### src/rtl/vga_pkg.sv
// Shared VGA timing types, default 640x480@60 timing
// and a helper for the per-axis total.
package vga_pkg;

    localparam int DEF_H_ACTIVE = 640;
    localparam int DEF_H_FP     = 16;
    localparam int DEF_H_SYNC   = 96;
    localparam int DEF_H_BP     = 48;
    localparam int DEF_V_ACTIVE = 480;
    localparam int DEF_V_FP     = 10;
    localparam int DEF_V_SYNC   = 2;
    localparam int DEF_V_BP     = 33;

    typedef struct packed {
        int active;
        int fp;
        int sync;
        int bp;
    } vga_timing_t;

    function automatic int timing_total(vga_timing_t t);
        return t.active + t.fp + t.sync + t.bp;
    endfunction

endpackage

### src/rtl/vga_axis_counter.sv
// One raster axis: wrapping counter with sync/active flags
// registered from the next count so they align with cnt.
module vga_axis_counter
    import vga_pkg::*;
#(
    parameter int   ACTIVE = 640,
    parameter int   FP     = 16,
    parameter int   SYNC   = 96,
    parameter int   BP     = 48,
    parameter logic POL    = 1'b0,
    parameter int   CW     = 10
) (
    input  logic          vgaclk,
    input  logic          reset,
    input  logic          inc,
    output logic [CW-1:0] cnt,
    output logic          wrap,
    output logic          sync,
    output logic          active
);

    localparam vga_timing_t T = '{
        active: ACTIVE, fp: FP, sync: SYNC, bp: BP
    };
    localparam int TOT = timing_total(T);

    // One extra bit so segment ends equal to 2**CW still compare
    localparam logic [CW:0] LAST    = (CW+1)'(TOT - 1);
    localparam logic [CW:0] S_BEG   = (CW+1)'(ACTIVE + FP);
    localparam logic [CW:0] S_END   = (CW+1)'(ACTIVE + FP + SYNC);
    localparam logic [CW:0] ACT_END = (CW+1)'(ACTIVE);

    logic [CW-1:0] nxt;
    logic [CW:0]   nxt_w;

    always_comb begin
        wrap  = inc && ({1'b0, cnt} == LAST);
        nxt   = cnt;
        if (wrap)
            nxt = '0;
        else if (inc)
            nxt = cnt + CW'(1);
        nxt_w = {1'b0, nxt};
    end

    always_ff @(posedge vgaclk) begin
        if (reset) begin
            cnt    <= '0;
            sync   <= ~POL;
            active <= 1'b1;
        end else begin
            cnt    <= nxt;
            sync   <= (nxt_w >= S_BEG && nxt_w < S_END) ? POL : ~POL;
            active <= nxt_w < ACT_END;
        end
    end

endmodule

### src/rtl/vga_timing_gen.sv
// Parametrised VGA raster generator: x/y counters, syncs,
// data enable, line/frame start flags and frame counter.
module vga_timing_gen
    import vga_pkg::*;
#(
    parameter int   H_ACTIVE  = DEF_H_ACTIVE,
    parameter int   H_FP      = DEF_H_FP,
    parameter int   H_SYNC    = DEF_H_SYNC,
    parameter int   H_BP      = DEF_H_BP,
    parameter int   V_ACTIVE  = DEF_V_ACTIVE,
    parameter int   V_FP      = DEF_V_FP,
    parameter int   V_SYNC    = DEF_V_SYNC,
    parameter int   V_BP      = DEF_V_BP,
    parameter logic HSYNC_POL = 1'b0,
    parameter logic VSYNC_POL = 1'b0,
    parameter int   CW        = 10,
    parameter int   FW        = 8
) (
    input  logic          vgaclk,
    input  logic          reset,
    input  logic          en,
    output logic          hsync,
    output logic          vsync,
    output logic          de,
    output logic [CW-1:0] x,
    output logic [CW-1:0] y,
    output logic          sol,
    output logic          sof,
    output logic [FW-1:0] frame_cnt
);

    localparam vga_timing_t HT = '{
        active: H_ACTIVE, fp: H_FP, sync: H_SYNC, bp: H_BP
    };
    localparam vga_timing_t VT = '{
        active: V_ACTIVE, fp: V_FP, sync: V_SYNC, bp: V_BP
    };
    localparam int H_TOT = timing_total(HT);
    localparam int V_TOT = timing_total(VT);

    if (H_TOT > (1 << CW) || V_TOT > (1 << CW) ||
        H_ACTIVE == 0 || H_SYNC == 0 || H_BP == 0 ||
        V_ACTIVE == 0 || V_SYNC == 0 || V_BP == 0 ||
        CW == 0 || FW == 0) begin : g_bad_cfg
        $fatal(1, "vga_timing_gen: invalid timing parameters");
    end

    logic h_wrap;
    logic v_wrap;
    logic h_act;
    logic v_act;

    vga_axis_counter #(
        .ACTIVE(H_ACTIVE), .FP(H_FP), .SYNC(H_SYNC), .BP(H_BP),
        .POL(HSYNC_POL), .CW(CW)
    ) u_h (
        .vgaclk(vgaclk),
        .reset (reset),
        .inc   (en),
        .cnt   (x),
        .wrap  (h_wrap),
        .sync  (hsync),
        .active(h_act)
    );

    vga_axis_counter #(
        .ACTIVE(V_ACTIVE), .FP(V_FP), .SYNC(V_SYNC), .BP(V_BP),
        .POL(VSYNC_POL), .CW(CW)
    ) u_v (
        .vgaclk(vgaclk),
        .reset (reset),
        .inc   (h_wrap),
        .cnt   (y),
        .wrap  (v_wrap),
        .sync  (vsync),
        .active(v_act)
    );

    assign de = h_act & v_act;

    // A wrap this cycle is exactly when the next position is x==0 / (0,0)
    always_ff @(posedge vgaclk) begin
        if (reset) begin
            sol       <= 1'b1;
            sof       <= 1'b1;
            frame_cnt <= '0;
        end else if (en) begin
            sol <= h_wrap;
            sof <= v_wrap;
            if (v_wrap)
                frame_cnt <= frame_cnt + FW'(1);
        end
    end

endmodule
### config.mk
export PLATFORM = ihp-sg13g2
export DESIGN_NAME = vga_timing_gen
export DESIGN_NICKNAME = d
export VERILOG_FILES = /design/src/rtl/vga_pkg.sv /design/src/rtl/vga_axis_counter.sv /design/src/rtl/vga_timing_gen.sv
export SDC_FILE = /design/constraint.sdc
export NUM_CORES = 1
export LEC_CHECK = 0
export ABC_AREA = 1
export BUFFER_PORTS_ARGS = -buffer_cell sg13g2_buf_2
export CAP_MARGIN = 20
export CORE_UTILIZATION = 50
export CTS_CLUSTER_SIZE = 8
export DETAILED_ROUTE_END_ITERATION = 7
export PLACE_DENSITY = 0.8
export SKIP_CTS_REPAIR_TIMING = 1
export SLEW_MARGIN = 20
export SYNTH_ARGS = -nofsm -noshare
export SYNTH_HDL_FRONTEND = slang
export SYNTH_SLANG_ARGS = --single-unit
### constraint.sdc
create_clock -name vgaclk -period 2 [get_ports vgaclk]
set_clock_uncertainty 0.1 [all_clocks]
set_input_delay 0.4 -clock vgaclk [delete_from_list [all_inputs] [get_ports vgaclk]]
set_output_delay 0.4 -clock vgaclk [all_outputs]
set_load 0.01 [all_outputs]
Yosys cells after proc, flatten, opt, wreduce, memory -nomap -nowiden. Cells that the tools add are included.

Flip-flop bits (word level): 34. Logic and storage cells: 32. Output and inout port bits: 33. Bits of input ports: 3.

Equal/unequal tests: 2. Bitwise operators: 1. Reductions and logical operators: 5. Magnitude comparators: 6. $add $sub $neg: 3. Multiplexer cells: 6.

Operators by type and width (count): 10-bit 2-to-1 mux (4); 10-bit by 1-bit adder with 10-bit output (second input constant) (2); 10-bit equality test (second input constant) (2); 10-bit less-than comparator (second input constant) (2); 10-bit by 9-bit less-than comparator with 1-bit output (second input constant) (2); 10-bit greater-or-equal comparator (second input constant) (1); 10-bit by 9-bit greater-or-equal comparator with 1-bit output (second input constant) (1); 8-bit by 1-bit adder with 8-bit output (second input constant) (1); 1-bit logical AND (4); 1-bit 2-to-1 mux (2); 2-bit AND reduction (1); 1-bit AND (1).

Longest topological paths before layout. Gate-level depths: netlist (run 1).

Depth in word-level cells: 7. Gate-level depth with buffers: 13. Mapped depth without buffers: 13.

Hierarchy. From an unflattened synthesis (run 1), not the netlist that was laid out.

Cells, all modules: 206. Area total of the unflattened synthesis: 3089.9 µm².

By module, submodules not included: vga_axis_counter (u_v) (area each 1159.4 µm², cells an instance 83, instances 1, seq. area each 587.9 µm²); vga_axis_counter (u_h) (area each 1086.8 µm², cells an instance 71, instances 1, seq. area each 587.9 µm²); vga_timing_gen (area each 843.7 µm², cells an instance 52, instances 1, seq. area each 489.9 µm²).

Worst setup path after synthesis (run 1). Ideal clock, no wire load.

Path type: input to register. From: in en. To: reg u_v.active. Required time: 1779 ps. Path slack: 308 ps. Library setup time: 121 ps. Buffers on the path: 0. Stages on the path: 11. Data arrival time: 1471 ps. Cell sequence: nand2_2 > nor2b_2 > nand3_1 > nor3_2 > nand4_1 > nor3_2 > nand2_2 > nand2_2 > nand3_1 > nand2_1 > nand2_1.

Word-level cells in the longest chain between the ends: 4. Elaborated cells between the ends (all ways): 5.

RTL lines: start: declaration (RTL line vga_timing_gen.sv:21) `input logic en,`; 1-bit logical AND (*) (RTL line vga_axis_counter.sv:37) `wrap = inc && ({1'b0, cnt} == LAST);`; 10-bit 2-to-1 mux or 1-bit logical AND (tied branches) (RTL line vga_axis_counter.sv:41, vga_axis_counter.sv:37); 10-bit 2-to-1 mux (*) (RTL line vga_axis_counter.sv:39) `if (wrap)`; 10-bit by 9-bit less-than comparator with 1-bit output (*) (RTL line vga_axis_counter.sv:54) `active <= nxt_w < ACT_END;`; end signal: assignment (RTL line vga_axis_counter.sv:54); end: declaration (RTL line vga_axis_counter.sv:19) `output logic active`.

Mark *: on every way between the ends. The rest lies on a longest branch, timed or not. A chain may end at the register's enable or synchronous reset.

Final worst setup path (run 1).
From: in en. To: reg u_v.sync.

Word-level cells in the longest chain between the ends: 6. Elaborated cells between the ends (all ways): 8.

RTL lines: 1-bit logical AND (*) (RTL line vga_axis_counter.sv:37); 10-bit 2-to-1 mux or 1-bit logical AND (tied branches) (RTL line vga_axis_counter.sv:41, vga_axis_counter.sv:37); 10-bit 2-to-1 mux (*) (RTL line vga_axis_counter.sv:39); 10-bit by 9-bit greater-or-equal comparator with 1-bit output or 10-bit by 9-bit less-than comparator with 1-bit output (tied branches) (RTL line vga_axis_counter.sv:53) `sync <= (nxt_w >= S_BEG && nxt_w < S_END) ? POL : ~POL;`; 1-bit logical AND (*) (RTL line vga_axis_counter.sv:53); 1-bit 2-to-1 mux (*) (RTL line vga_axis_counter.sv:53); end signal: assignment (RTL line vga_axis_counter.sv:49) `sync <= ~POL;`; end signal: assignment (RTL line vga_axis_counter.sv:53); end: declaration (RTL line vga_axis_counter.sv:18) `output logic sync,`.

Marked as above.

==> results.sh, run 1 <==
export IMPL_n_antenna_cell=0
export IMPL_die_height_microns=112.6
export IMPL_residual_drc=0
export IMPL_path_class="input pin to flop"
export IMPL_pins_over_their_fanout_limit=0
export IMPL_drt_wirelength_per_cell_microns=18.13
export IMPL_synth_sequential_area_ratio=0.5537
export IMPL_drt_wl_total_microns=5168
export IMPL_synth_cell_types=23
export IMPL_vdd_ir_drop_worst_v=0.005516
export IMPL_avgSynthCellArea_sq_um=15.12
export IMPL_pin_count=36
export IMPL_cts_root_buffer="sg13g2_buf_4"
export IMPL_number_of_failing_setup_endpoints_in_the_final_timing_report=0
export IMPL_tritoncts="built"
export IMPL_final_setup_tns_ns=0
export IMPL_mostFrequentLayoutCell="sg13g2_inv_1"
export IMPL_drive_above_1_share=0.1965
export IMPL_synthToLayoutAreaGrowth_pct=24.67
export IMPL_ys_seq_elements=34
export IMPL_io_buffers=35
export IMPL_number_of_antenna_violations_at_the_first_check_in_global_routing=0
export IMPL_synth_comb_area_leader="simple AND/OR/NAND/NOR gates"
export IMPL_grt_first_pass_wirelength_microns=8244
export IMPL_multi_input_area_sq_um=1132
export IMPL_htree_num_levels=3
export IMPL_synth_mux_area_fraction=0
export IMPL_drv_cap=0
export IMPL_unrepaired_setup_endpoints_after_global_routing="no"
export IMPL_worstSetupStartpointType="input pin"
export IMPL_p_leak_nw=140.6
export IMPL_slew_limit_headroom=0.9004
export IMPL_grt_start_max_net_pins=9
export IMPL_clock_sinks=34
export IMPL_layout_common_cells="38 x sg13g2_inv_1, 35 x sg13g2_buf_2, 34 x sg13g2_dfrbpq_1, 34 x sg13g2_tiehi, 33 x sg13g2_nor2_1"
export IMPL_crit_path_end_kind="flop"
export IMPL_final_seq_area_sq_um=1666
export IMPL_worst_ep_required_time_ns=2.00
export IMPL_synth_cells=199
export IMPL_route_antenna_remaining_nets=0
export IMPL_timing_max_transition_violations_final=0
export IMPL_synth_largest_area_cell="sg13g2_dfrbpq_1"
export IMPL_well_tap_count=0
export IMPL_synth_warning_count=1
export IMPL_netlist_top_cells_area="sg13g2_dfrbpq_1 55%, sg13g2_nor2_1 8.0%, sg13g2_nand2_1 6.5%, sg13g2_nor3_1 6.0%, sg13g2_inv_1 5.8%"
export IMPL_p_total_mw=1.278
export IMPL_detail_route_iter0_violations=51
export IMPL_post_synthesis_compound_gate_area_fraction=0.04281
export IMPL_grt_pass1_vias=1378
export IMPL_die_area_sq_um=12670
export IMPL_grt_total_usage=0.06123
export IMPL_clk_pin_slew_worst_paths_ns=0.04
export IMPL_fp_row_count=20
export IMPL_min_path_type="flop to flop"
export IMPL_post_drt_via_cell_ratio=4.979
export IMPL_source_to_sink_clock_delay_at_the_later_pin_of_the_worst_skew_pair_ns=0.22
export IMPL_timing_fmax_mhz=581.4
export IMPL_fin_nets=284
export IMPL_total_congestion_overflow=0
export IMPL_powerDensity_nw_per_um2=340.8
export IMPL_status="finished, final reports clean"
export IMPL_transition_at_the_pin_with_the_smallest_max_transition_slack_ns=0.2497
export IMPL_globalplace_congestion=0.4846
export IMPL_critical_path_peak_fanout=5
export IMPL_final_period_utilization=0.8600
export IMPL_dp_final_hpwl_microns=4171
export IMPL_synth_simple_area_share=0.3094
export IMPL_worst_endpoint_arrival_ns=1.72
export IMPL_drt_pass1_iter_count=4
export IMPL_numCtsBuffers=9
export IMPL_core_region_area_sq_um=5842
export IMPL_total_via_count_after_detailed_routing=1419
export IMPL_syn_area_sq_um=3008
export IMPL_post_route_min_period_ns=1.720
export IMPL_synth_xor_xnor_area_share=0.02413
export IMPL_initial_core_util=0.5149
export IMPL_filler_cell_count=332
export IMPL_clock_tree_buffer_depth=2
export IMPL_smallest_hold_slack_ns=0.2148
export IMPL_chipWidth_microns=112.6
export IMPL_final_hold_violation_count=0
export IMPL_netlist_area_leader_share=0.5537
-- sequential cells by signal, summed over array words and instances (netlist names) --
register and flops:
u_h.active 1, u_h.sync 1, u_v.sync 1, u_v.active 1, sol 1, sof 1, u_v.cnt 10, frame_cnt 8
u_h.cnt 10
-- cell type report --
class	instances	share of cell area
repair buffers	41	0.09628
flip-flops and latches	34	0.4441
multi-input cells	128	0.3019
inverters	33	0.04838
clock buffers	9	0.03483
tie cells	34	0.06580
clock inverters	6	0.008708
-- where the power goes --
part | internal [mW] | switching [mW] | total (mW)
logic | 0.00841 | 0.0196 | 0.0281
registers | 0.911 | 0.00277 | 0.913
clock network | 0.174 | 0.163 | 0.337
-- cells by family (layout without fill, tap and decap cells) --
| logic type | after synthesis | after routing |
|---|---|---|
| xor gates and xnor gates | 5 | 5 |
| and+or+nand+nor | 109 | 109 |
| buffers and inverters | 36 | 89 |
| AOI/OAI and AO/OA | 14 | 14 |
| DFF | 34 | 34 |
| other | 1 | 34 |
-- worst max-delay path, cell delays in order --
cell and delay, ns:
sg13g2_buf_2 0.07, sg13g2_nand2_2 0.06, sg13g2_nor2b_2 0.09, sg13g2_nand3_1 0.22, sg13g2_nor3_2 0.12, sg13g2_buf_1 0.12, sg13g2_nand2_1 0.07, sg13g2_nor2_1 0.09
sg13g2_nor2_1 0.05, sg13g2_nor3_1 0.15, sg13g2_nand4_1 0.15, sg13g2_nor2_1 0.08, sg13g2_nand2_1 0.05
-- Yosys cell counts (all sizes together) --
cell type and instances:
a22oi 1, nor4 2, nand3b 1, a21oi 10, dfrbpq 34, nand3 7
o21ai 3, nand2 32, xnor2 4, buf 3, xor2 1, and2 3
nor2 34, nand4 4, inv 33, nor3 22, nor2b 4, tiehi 1
-- routing by layer --
layer   vias to the layer above  global-route usage  part of all wire  wire length, microns
Metal1                      793                   -                 -                     -
Metal2                      592              0.1593              0.55                  2855
Metal3                       34             0.09361              0.42                  2188
Metal4                        0                   0             0.024                   124
Metal5                        -                   0                 0                     0
-- final timing paths --
path | startpoint | to | slack (ns) | depth (start not counted)
setup / recovery | en | u_v.sync$_SDFF_PP1_ | 0.28 | 13
hold / removal | u_h.cnt[9]$_SDFF_PP0_ | u_h.active$_SDFF_PP1_ | 0.21 | 1
setup reg to reg | u_h.cnt[0]$_SDFF_PP0_ | u_v.sync$_SDFF_PP1_ | 0.29 | 12
hold reg to reg | u_h.cnt[9]$_SDFF_PP0_ | u_h.active$_SDFF_PP1_ | 0.21 | 1
-- stage by stage --
| step | util | std cells | area [sq um] | setup slack [ns] |
|---|---|---|---|---|
| global route | 0.6419 | 285 | 3750 | 0.09047 |
| global placement | 0.6140 | 270 | 3587 | 0.1236 |
| finish | 0.6419 | 285 | 3750 | 0.2799 |
| detailed placement | 0.6140 | 270 | 3587 | 0.05593 |
| CTS | 0.6419 | 285 | 3750 | 0.2853 |
| floorplan | - | 232 | 3248 | 0.3080 |
Power figures use the tool's default switching activity.
==> run 2, diff against run 1 <==
--- a/config.mk
+++ b/config.mk
@@ -6,12 +6,13 @@
 export NUM_CORES = 1
 export LEC_CHECK = 0
 export ABC_AREA = 1
+export ABC_CLOCK_PERIOD_IN_PS = 2000
 export BUFFER_PORTS_ARGS = -buffer_cell sg13g2_buf_2
 export CAP_MARGIN = 20
-export CORE_UTILIZATION = 50
+export CORE_UTILIZATION = 46
 export CTS_CLUSTER_SIZE = 8
 export DETAILED_ROUTE_END_ITERATION = 7
-export PLACE_DENSITY = 0.8
+export PLACE_DENSITY = 0.75
 export SKIP_CTS_REPAIR_TIMING = 1
 export SLEW_MARGIN = 20
 export SYNTH_ARGS = -nofsm -noshare
==> run 2 against run 1 <==
  * Fmax down 2.1%
  * Core utilization is 5.3 points lower
  * Global-route usage down 0.35 points
  * Register-to-register slack got worse by 0.02 ns
  * Via count increased by 0.78%
  * Sequential power is essentially flat
  * Worst setup slack lost 0.037 ns
  * Power rose by 0.57%
  * Cell count unchanged
  * Highest routed layer unchanged
==> results.sh, run 2 (synthesis results as in run 1) <==
export IMPL_filler_cell_count=388
export IMPL_fp_row_count=21
export IMPL_grt_total_usage=0.05769
export IMPL_grt_pass1_vias=1396
export IMPL_final_period_utilization=0.8787
export IMPL_grt_start_max_net_pins=9
export IMPL_finalCoreUtilization=0.5894
export IMPL_worst_endpoint_arrival_ns=1.76
export IMPL_core_region_area_sq_um=6363
export IMPL_critical_path_peak_fanout=4
export IMPL_pins_over_their_fanout_limit=0
export IMPL_drt_pass1_iter_count=4
export IMPL_grt_util_metal2=0.1503
export IMPL_htree_num_levels=3
export IMPL_well_tap_count=0
export IMPL_globalplace_congestion=0.4822
export IMPL_p_total_mw=1.285
export IMPL_p_leak_nw=172.3
export IMPL_final_seq_area_sq_um=1666
export IMPL_clock_sinks=34
export IMPL_drt_wl_total_microns=5335
export IMPL_clk_pin_slew_worst_paths_ns=0.04
export IMPL_mostFrequentLayoutCell="sg13g2_inv_1"
export IMPL_largest_registers="u_h.cnt: 10 flops, u_v.cnt: 10 flops, frame_cnt: 8 flops"
export IMPL_source_to_sink_clock_delay_at_the_later_pin_of_the_worst_skew_pair_ns=0.23
export IMPL_post_route_min_period_ns=1.757
export IMPL_number_of_antenna_violations_at_the_first_check_in_global_routing=0
export IMPL_min_path_type="flop to flop"
export IMPL_slew_limit_headroom=0.8929
export IMPL_timing_fmax_mhz=569.0
export IMPL_initial_core_util=0.4728
export IMPL_detailedPlace_worstSlack_ns=0.02939
export IMPL_post_drt_via_cell_ratio=5.018
export IMPL_final_setup_tns_ns=0
export IMPL_final_hold_violation_count=0
export IMPL_drt_wirelength_per_cell_microns=18.72
export IMPL_drv_cap=0
export IMPL_die_height_microns=115.9
export IMPL_metal3_track_demand_over_resource_in_global_routing=0.08851
export IMPL_cts_root_buffer="sg13g2_buf_4"
export IMPL_timing_max_transition_violations_final=0
export IMPL_drive_above_1_share=0.1965
export IMPL_tritoncts="built"
export IMPL_grt_most_used_layer="Metal2"
export IMPL_synthToLayoutAreaGrowth_pct=24.67
export IMPL_unrepaired_setup_endpoints_after_global_routing="no"
export IMPL_die_area_sq_um=13430
export IMPL_grt_use_metal4=0
export IMPL_status="finished, final reports clean"
export IMPL_numCtsBuffers=9
export IMPL_n_antenna_cell=0
export IMPL_clock_tree_buffer_depth=2
export IMPL_dp_final_hpwl_microns=4245
export IMPL_worst_ep_required_time_ns=2.01
export IMPL_fin_nets=284
export IMPL_transition_at_the_pin_with_the_smallest_max_transition_slack_ns=0.2685
export IMPL_chipWidth_microns=115.9
export IMPL_pin_count=36
export IMPL_detail_route_iter0_violations=62
export IMPL_residual_drc=0
export IMPL_number_of_failing_setup_endpoints_in_the_final_timing_report=0
export IMPL_path_class="input pin to flop"
export IMPL_worstSetupStartpointType="input pin"
export IMPL_io_buffers=35
export IMPL_total_congestion_overflow=0
export IMPL_layout_setup_ws_ns=0.2426
export IMPL_grt_first_pass_wirelength_microns=8460
export IMPL_route_antenna_remaining_nets=0
export IMPL_multi_input_area_sq_um=1132
export IMPL_vdd_ir_drop_worst_v=0.002300
export IMPL_powerDensity_nw_per_um2=342.7
export IMPL_total_via_count_after_detailed_routing=1430
export IMPL_layout_common_cells="38 x sg13g2_inv_1, 35 x sg13g2_buf_2, 34 x sg13g2_dfrbpq_1, 34 x sg13g2_tiehi, 33 x sg13g2_nor2_1"
export IMPL_crit_path_end_kind="flop"
## run 2: cell counts in the layout (fill, tap and decap cells not counted)
No cell type changed its count.
## run 2: routing by layer
layer	share of wire	routed length [microns]	up-vias
Metal3	0.43	2284	18
Metal1	-	-	798
Metal4	0.014	75	0
Metal2	0.56	2974	614
Metal5	0	0	-
## run 2: layout make-up
type	instances	area share
sequential	34	0.4441
clock buffer	9	0.03483
timing repair buffer	41	0.09628
multi-input combinational	128	0.3019
tie	34	0.06580
inverter	33	0.04838
clock inverter	6	0.008708
## run 2: worst paths after layout
check | cells after the start | slack, ns | endpoint | start
max reg2reg | 13 | 0.27 | u_h.sync$_SDFF_PP1_ | u_h.cnt[0]$_SDFF_PP0_
max | 14 | 0.24 | u_h.sync$_SDFF_PP1_ | en
min | 1 | 0.21 | u_h.active$_SDFF_PP1_ | u_h.cnt[9]$_SDFF_PP0_
min reg2reg | 1 | 0.21 | u_h.active$_SDFF_PP1_ | u_h.cnt[9]$_SDFF_PP0_
## run 2: power breakdown
group,switching (mW),internal (mW)
sequential,0.00257,0.910
combinational,0.0203,0.00843
clock,0.170,0.174
total,0.193,1.09
## run 2: stage by stage
step / area (sq um) / hold slack, ns / instances
global route: 3750 / 0.2186 / 285
detailed placement: 3587 / 0.1977 / 270
global placement: 3587 / 0.2004 / 270
floorplan: 3248 / 0.2050 / 232
CTS: 3750 / 0.2163 / 285
finish: 3750 / 0.2132 / 285
## run 2: critical path, cell delays in order
cell and delay [ns]:
sg13g2_buf_2 0.07, sg13g2_nand2_2 0.07, sg13g2_nor2b_2 0.10, sg13g2_nand3_1 0.21
sg13g2_nor2_1 0.16, sg13g2_nand2_1 0.12, sg13g2_inv_2 0.06, sg13g2_nand3_1 0.14
sg13g2_nor2_1 0.09, sg13g2_inv_1 0.05, sg13g2_a21oi_1 0.08, sg13g2_inv_1 0.05
sg13g2_nor2_1 0.09, sg13g2_nand2_1 0.06
==> run 3, diff against run 2 <==
--- a/config.mk
+++ b/config.mk
@@ -12,6 +12,7 @@
 export CORE_UTILIZATION = 46
 export CTS_CLUSTER_SIZE = 8
 export DETAILED_ROUTE_END_ITERATION = 7
+export MAX_ROUTING_LAYER = Metal4
 export PLACE_DENSITY = 0.75
 export SKIP_CTS_REPAIR_TIMING = 1
 export SLEW_MARGIN = 20
==> run 3 against run 2 <==
  * Routed wire length decreased by 0.15%
  * Clock power about the same
  * Critical path type unchanged
  * Sequential cell count unchanged
  * Worst setup slack improved by 0.0013 ns
  * Register-to-register slack about the same
  * Critical endpoint unchanged
  * Via count about the same
==> results.sh, run 3 (synthesis results as in run 1) <==
export IMPL_status="finished, final reports clean"
export IMPL_vdd_ir_drop_worst_v=0.002309
export IMPL_globalplace_congestion=0.5946
export IMPL_tritoncts="built"
export IMPL_htree_num_levels=3
export IMPL_critical_path_peak_fanout=4
export IMPL_final_hold_violation_count=0
export IMPL_clk_pin_slew_worst_paths_ns=0.04
export IMPL_drv_cap=0
export IMPL_timing_max_transition_violations_final=0
export IMPL_total_congestion_overflow=0
export IMPL_source_to_sink_clock_delay_at_the_later_pin_of_the_worst_skew_pair_ns=0.23
export IMPL_residual_drc=0
export IMPL_final_setup_tns_ns=0
export IMPL_drive_above_1_share=0.1965
export IMPL_unrepaired_setup_endpoints_after_global_routing="no"
export IMPL_worst_ep_required_time_ns=2.01
export IMPL_crit_path_end_kind="flop"
export IMPL_powerDensity_nw_per_um2=343.1
export IMPL_p_leak_nw=172.3
export IMPL_detail_route_wirelength_metal2_microns=2948
export IMPL_setup_reg_to_reg_worst_slack_ns=0.27
export IMPL_n_antenna_cell=0
export IMPL_fp_row_count=21
export IMPL_grt_first_pass_wirelength_microns=8488
export IMPL_drt_pass1_iter_count=4
export IMPL_final_period_utilization=0.8781
export IMPL_pins_over_their_fanout_limit=0
export IMPL_dr_wl_metal3_microns=2294
export IMPL_worst_endpoint_arrival_ns=1.76
export IMPL_pin_count=36
export IMPL_well_tap_count=0
export IMPL_synthToLayoutAreaGrowth_pct=24.67
export IMPL_drt_wl_total_microns=5327
export IMPL_metal4_wirelength_microns=84
export IMPL_chipWidth_microns=115.9
export IMPL_total_via_count_after_detailed_routing=1431
export IMPL_initial_core_util=0.4728
export IMPL_mostFrequentLayoutCell="sg13g2_inv_1"
export IMPL_timing_fmax_mhz=569.4
export IMPL_die_height_microns=115.9
export IMPL_clock_tree_buffer_depth=2
export IMPL_fin_nets=284
export IMPL_route_antenna_remaining_nets=0
export IMPL_layout_common_cells="38 x sg13g2_inv_1, 35 x sg13g2_buf_2, 34 x sg13g2_dfrbpq_1, 34 x sg13g2_tiehi, 33 x sg13g2_nor2_1"
export IMPL_smallest_hold_slack_ns=0.2132
export IMPL_grt_pass1_vias=1397
export IMPL_worstSetupStartpointType="input pin"
export IMPL_slew_limit_headroom=0.8947
export IMPL_numCtsBuffers=9
export IMPL_io_buffers=35
export IMPL_post_route_min_period_ns=1.756
export IMPL_cts_root_buffer="sg13g2_buf_4"
export IMPL_filler_cell_count=388
export IMPL_post_drt_via_cell_ratio=5.021
export IMPL_dp_final_hpwl_microns=4245
export IMPL_largest_registers="u_h.cnt: 10 flops, u_v.cnt: 10 flops, frame_cnt: 8 flops"
export IMPL_min_path_type="flop to flop"
export IMPL_die_area_sq_um=13430
export IMPL_core_region_area_sq_um=6363
export IMPL_number_of_failing_setup_endpoints_in_the_final_timing_report=0
export IMPL_drt_wirelength_per_cell_microns=18.69
export IMPL_number_of_antenna_violations_at_the_first_check_in_global_routing=0
export IMPL_transition_at_the_pin_with_the_smallest_max_transition_slack_ns=0.2640
export IMPL_grt_total_usage=0.08064
export IMPL_path_class="input pin to flop"
export IMPL_grt_start_max_net_pins=9
export IMPL_clock_sinks=34
export IMPL_detail_route_iter0_violations=61
run 3: final timing paths:
path | to | cells after the start | start
hold reg to reg | u_h.active$_SDFF_PP1_ | 1 | u_h.cnt[9]$_SDFF_PP0_
setup reg to reg | u_h.sync$_SDFF_PP1_ | 13 | u_h.cnt[0]$_SDFF_PP0_
hold / removal | u_h.active$_SDFF_PP1_ | 1 | u_h.cnt[9]$_SDFF_PP0_
setup / recovery | u_h.sync$_SDFF_PP1_ | 14 | en
run 3: layout make-up:
| class | instances | area (sq um) | share of cell area |
|---|---|---|---|
| flip-flops and latches | 34 | 1666 | 0.4441 |
| clock inverters | 6 | 32.66 | 0.008708 |
| multi-input cells | 128 | 1132 | 0.3019 |
| clock buffers | 9 | 130.6 | 0.03483 |
| repair buffers | 41 | 361.1 | 0.09628 |
| inverters | 33 | 181.4 | 0.04838 |
| tie cells | 34 | 246.8 | 0.06580 |
run 3: through the flow:
step                power (mW)  setup WS (ns)  utilization  instance area, sq um  std cells
floorplan               0.9406         0.3080            -                  3248        232
detailed placement      0.9515        0.02939       0.5637                  3587        270
global placement        0.9503         0.1410       0.5637                  3587        270
CTS                      1.295         0.2694       0.5894                  3750        285
finish                   1.287         0.2439       0.5894                  3750        285
global route             1.328        0.06867       0.5894                  3750        285
run 3: worst max-delay path: stages:
cell            delay [ns]
sg13g2_buf_2          0.07
sg13g2_nand2_2        0.07
sg13g2_nor2b_2        0.10
sg13g2_nand3_1        0.21
sg13g2_nor2_1         0.16
sg13g2_nand2_1        0.12
sg13g2_inv_2          0.06
sg13g2_nand3_1        0.14
sg13g2_nor2_1         0.09
sg13g2_inv_1          0.05
sg13g2_a21oi_1        0.08
sg13g2_inv_1          0.05
sg13g2_nor2_1         0.09
sg13g2_nand2_1        0.06
run 3: power by group:
group,total (mW),internal [mW],switching [mW]
logic,0.0286,0.00843,0.0201
registers,0.913,0.910,0.00258
clock network,0.345,0.174,0.172
run 3: metal layers:
metal   vias to the layer above  share of wire  track usage
Metal5                        -              0            -
Metal4                        0          0.016            0
Metal3                       20           0.43      0.08851
Metal2                      612           0.55       0.1507
Metal1                      799              -            -
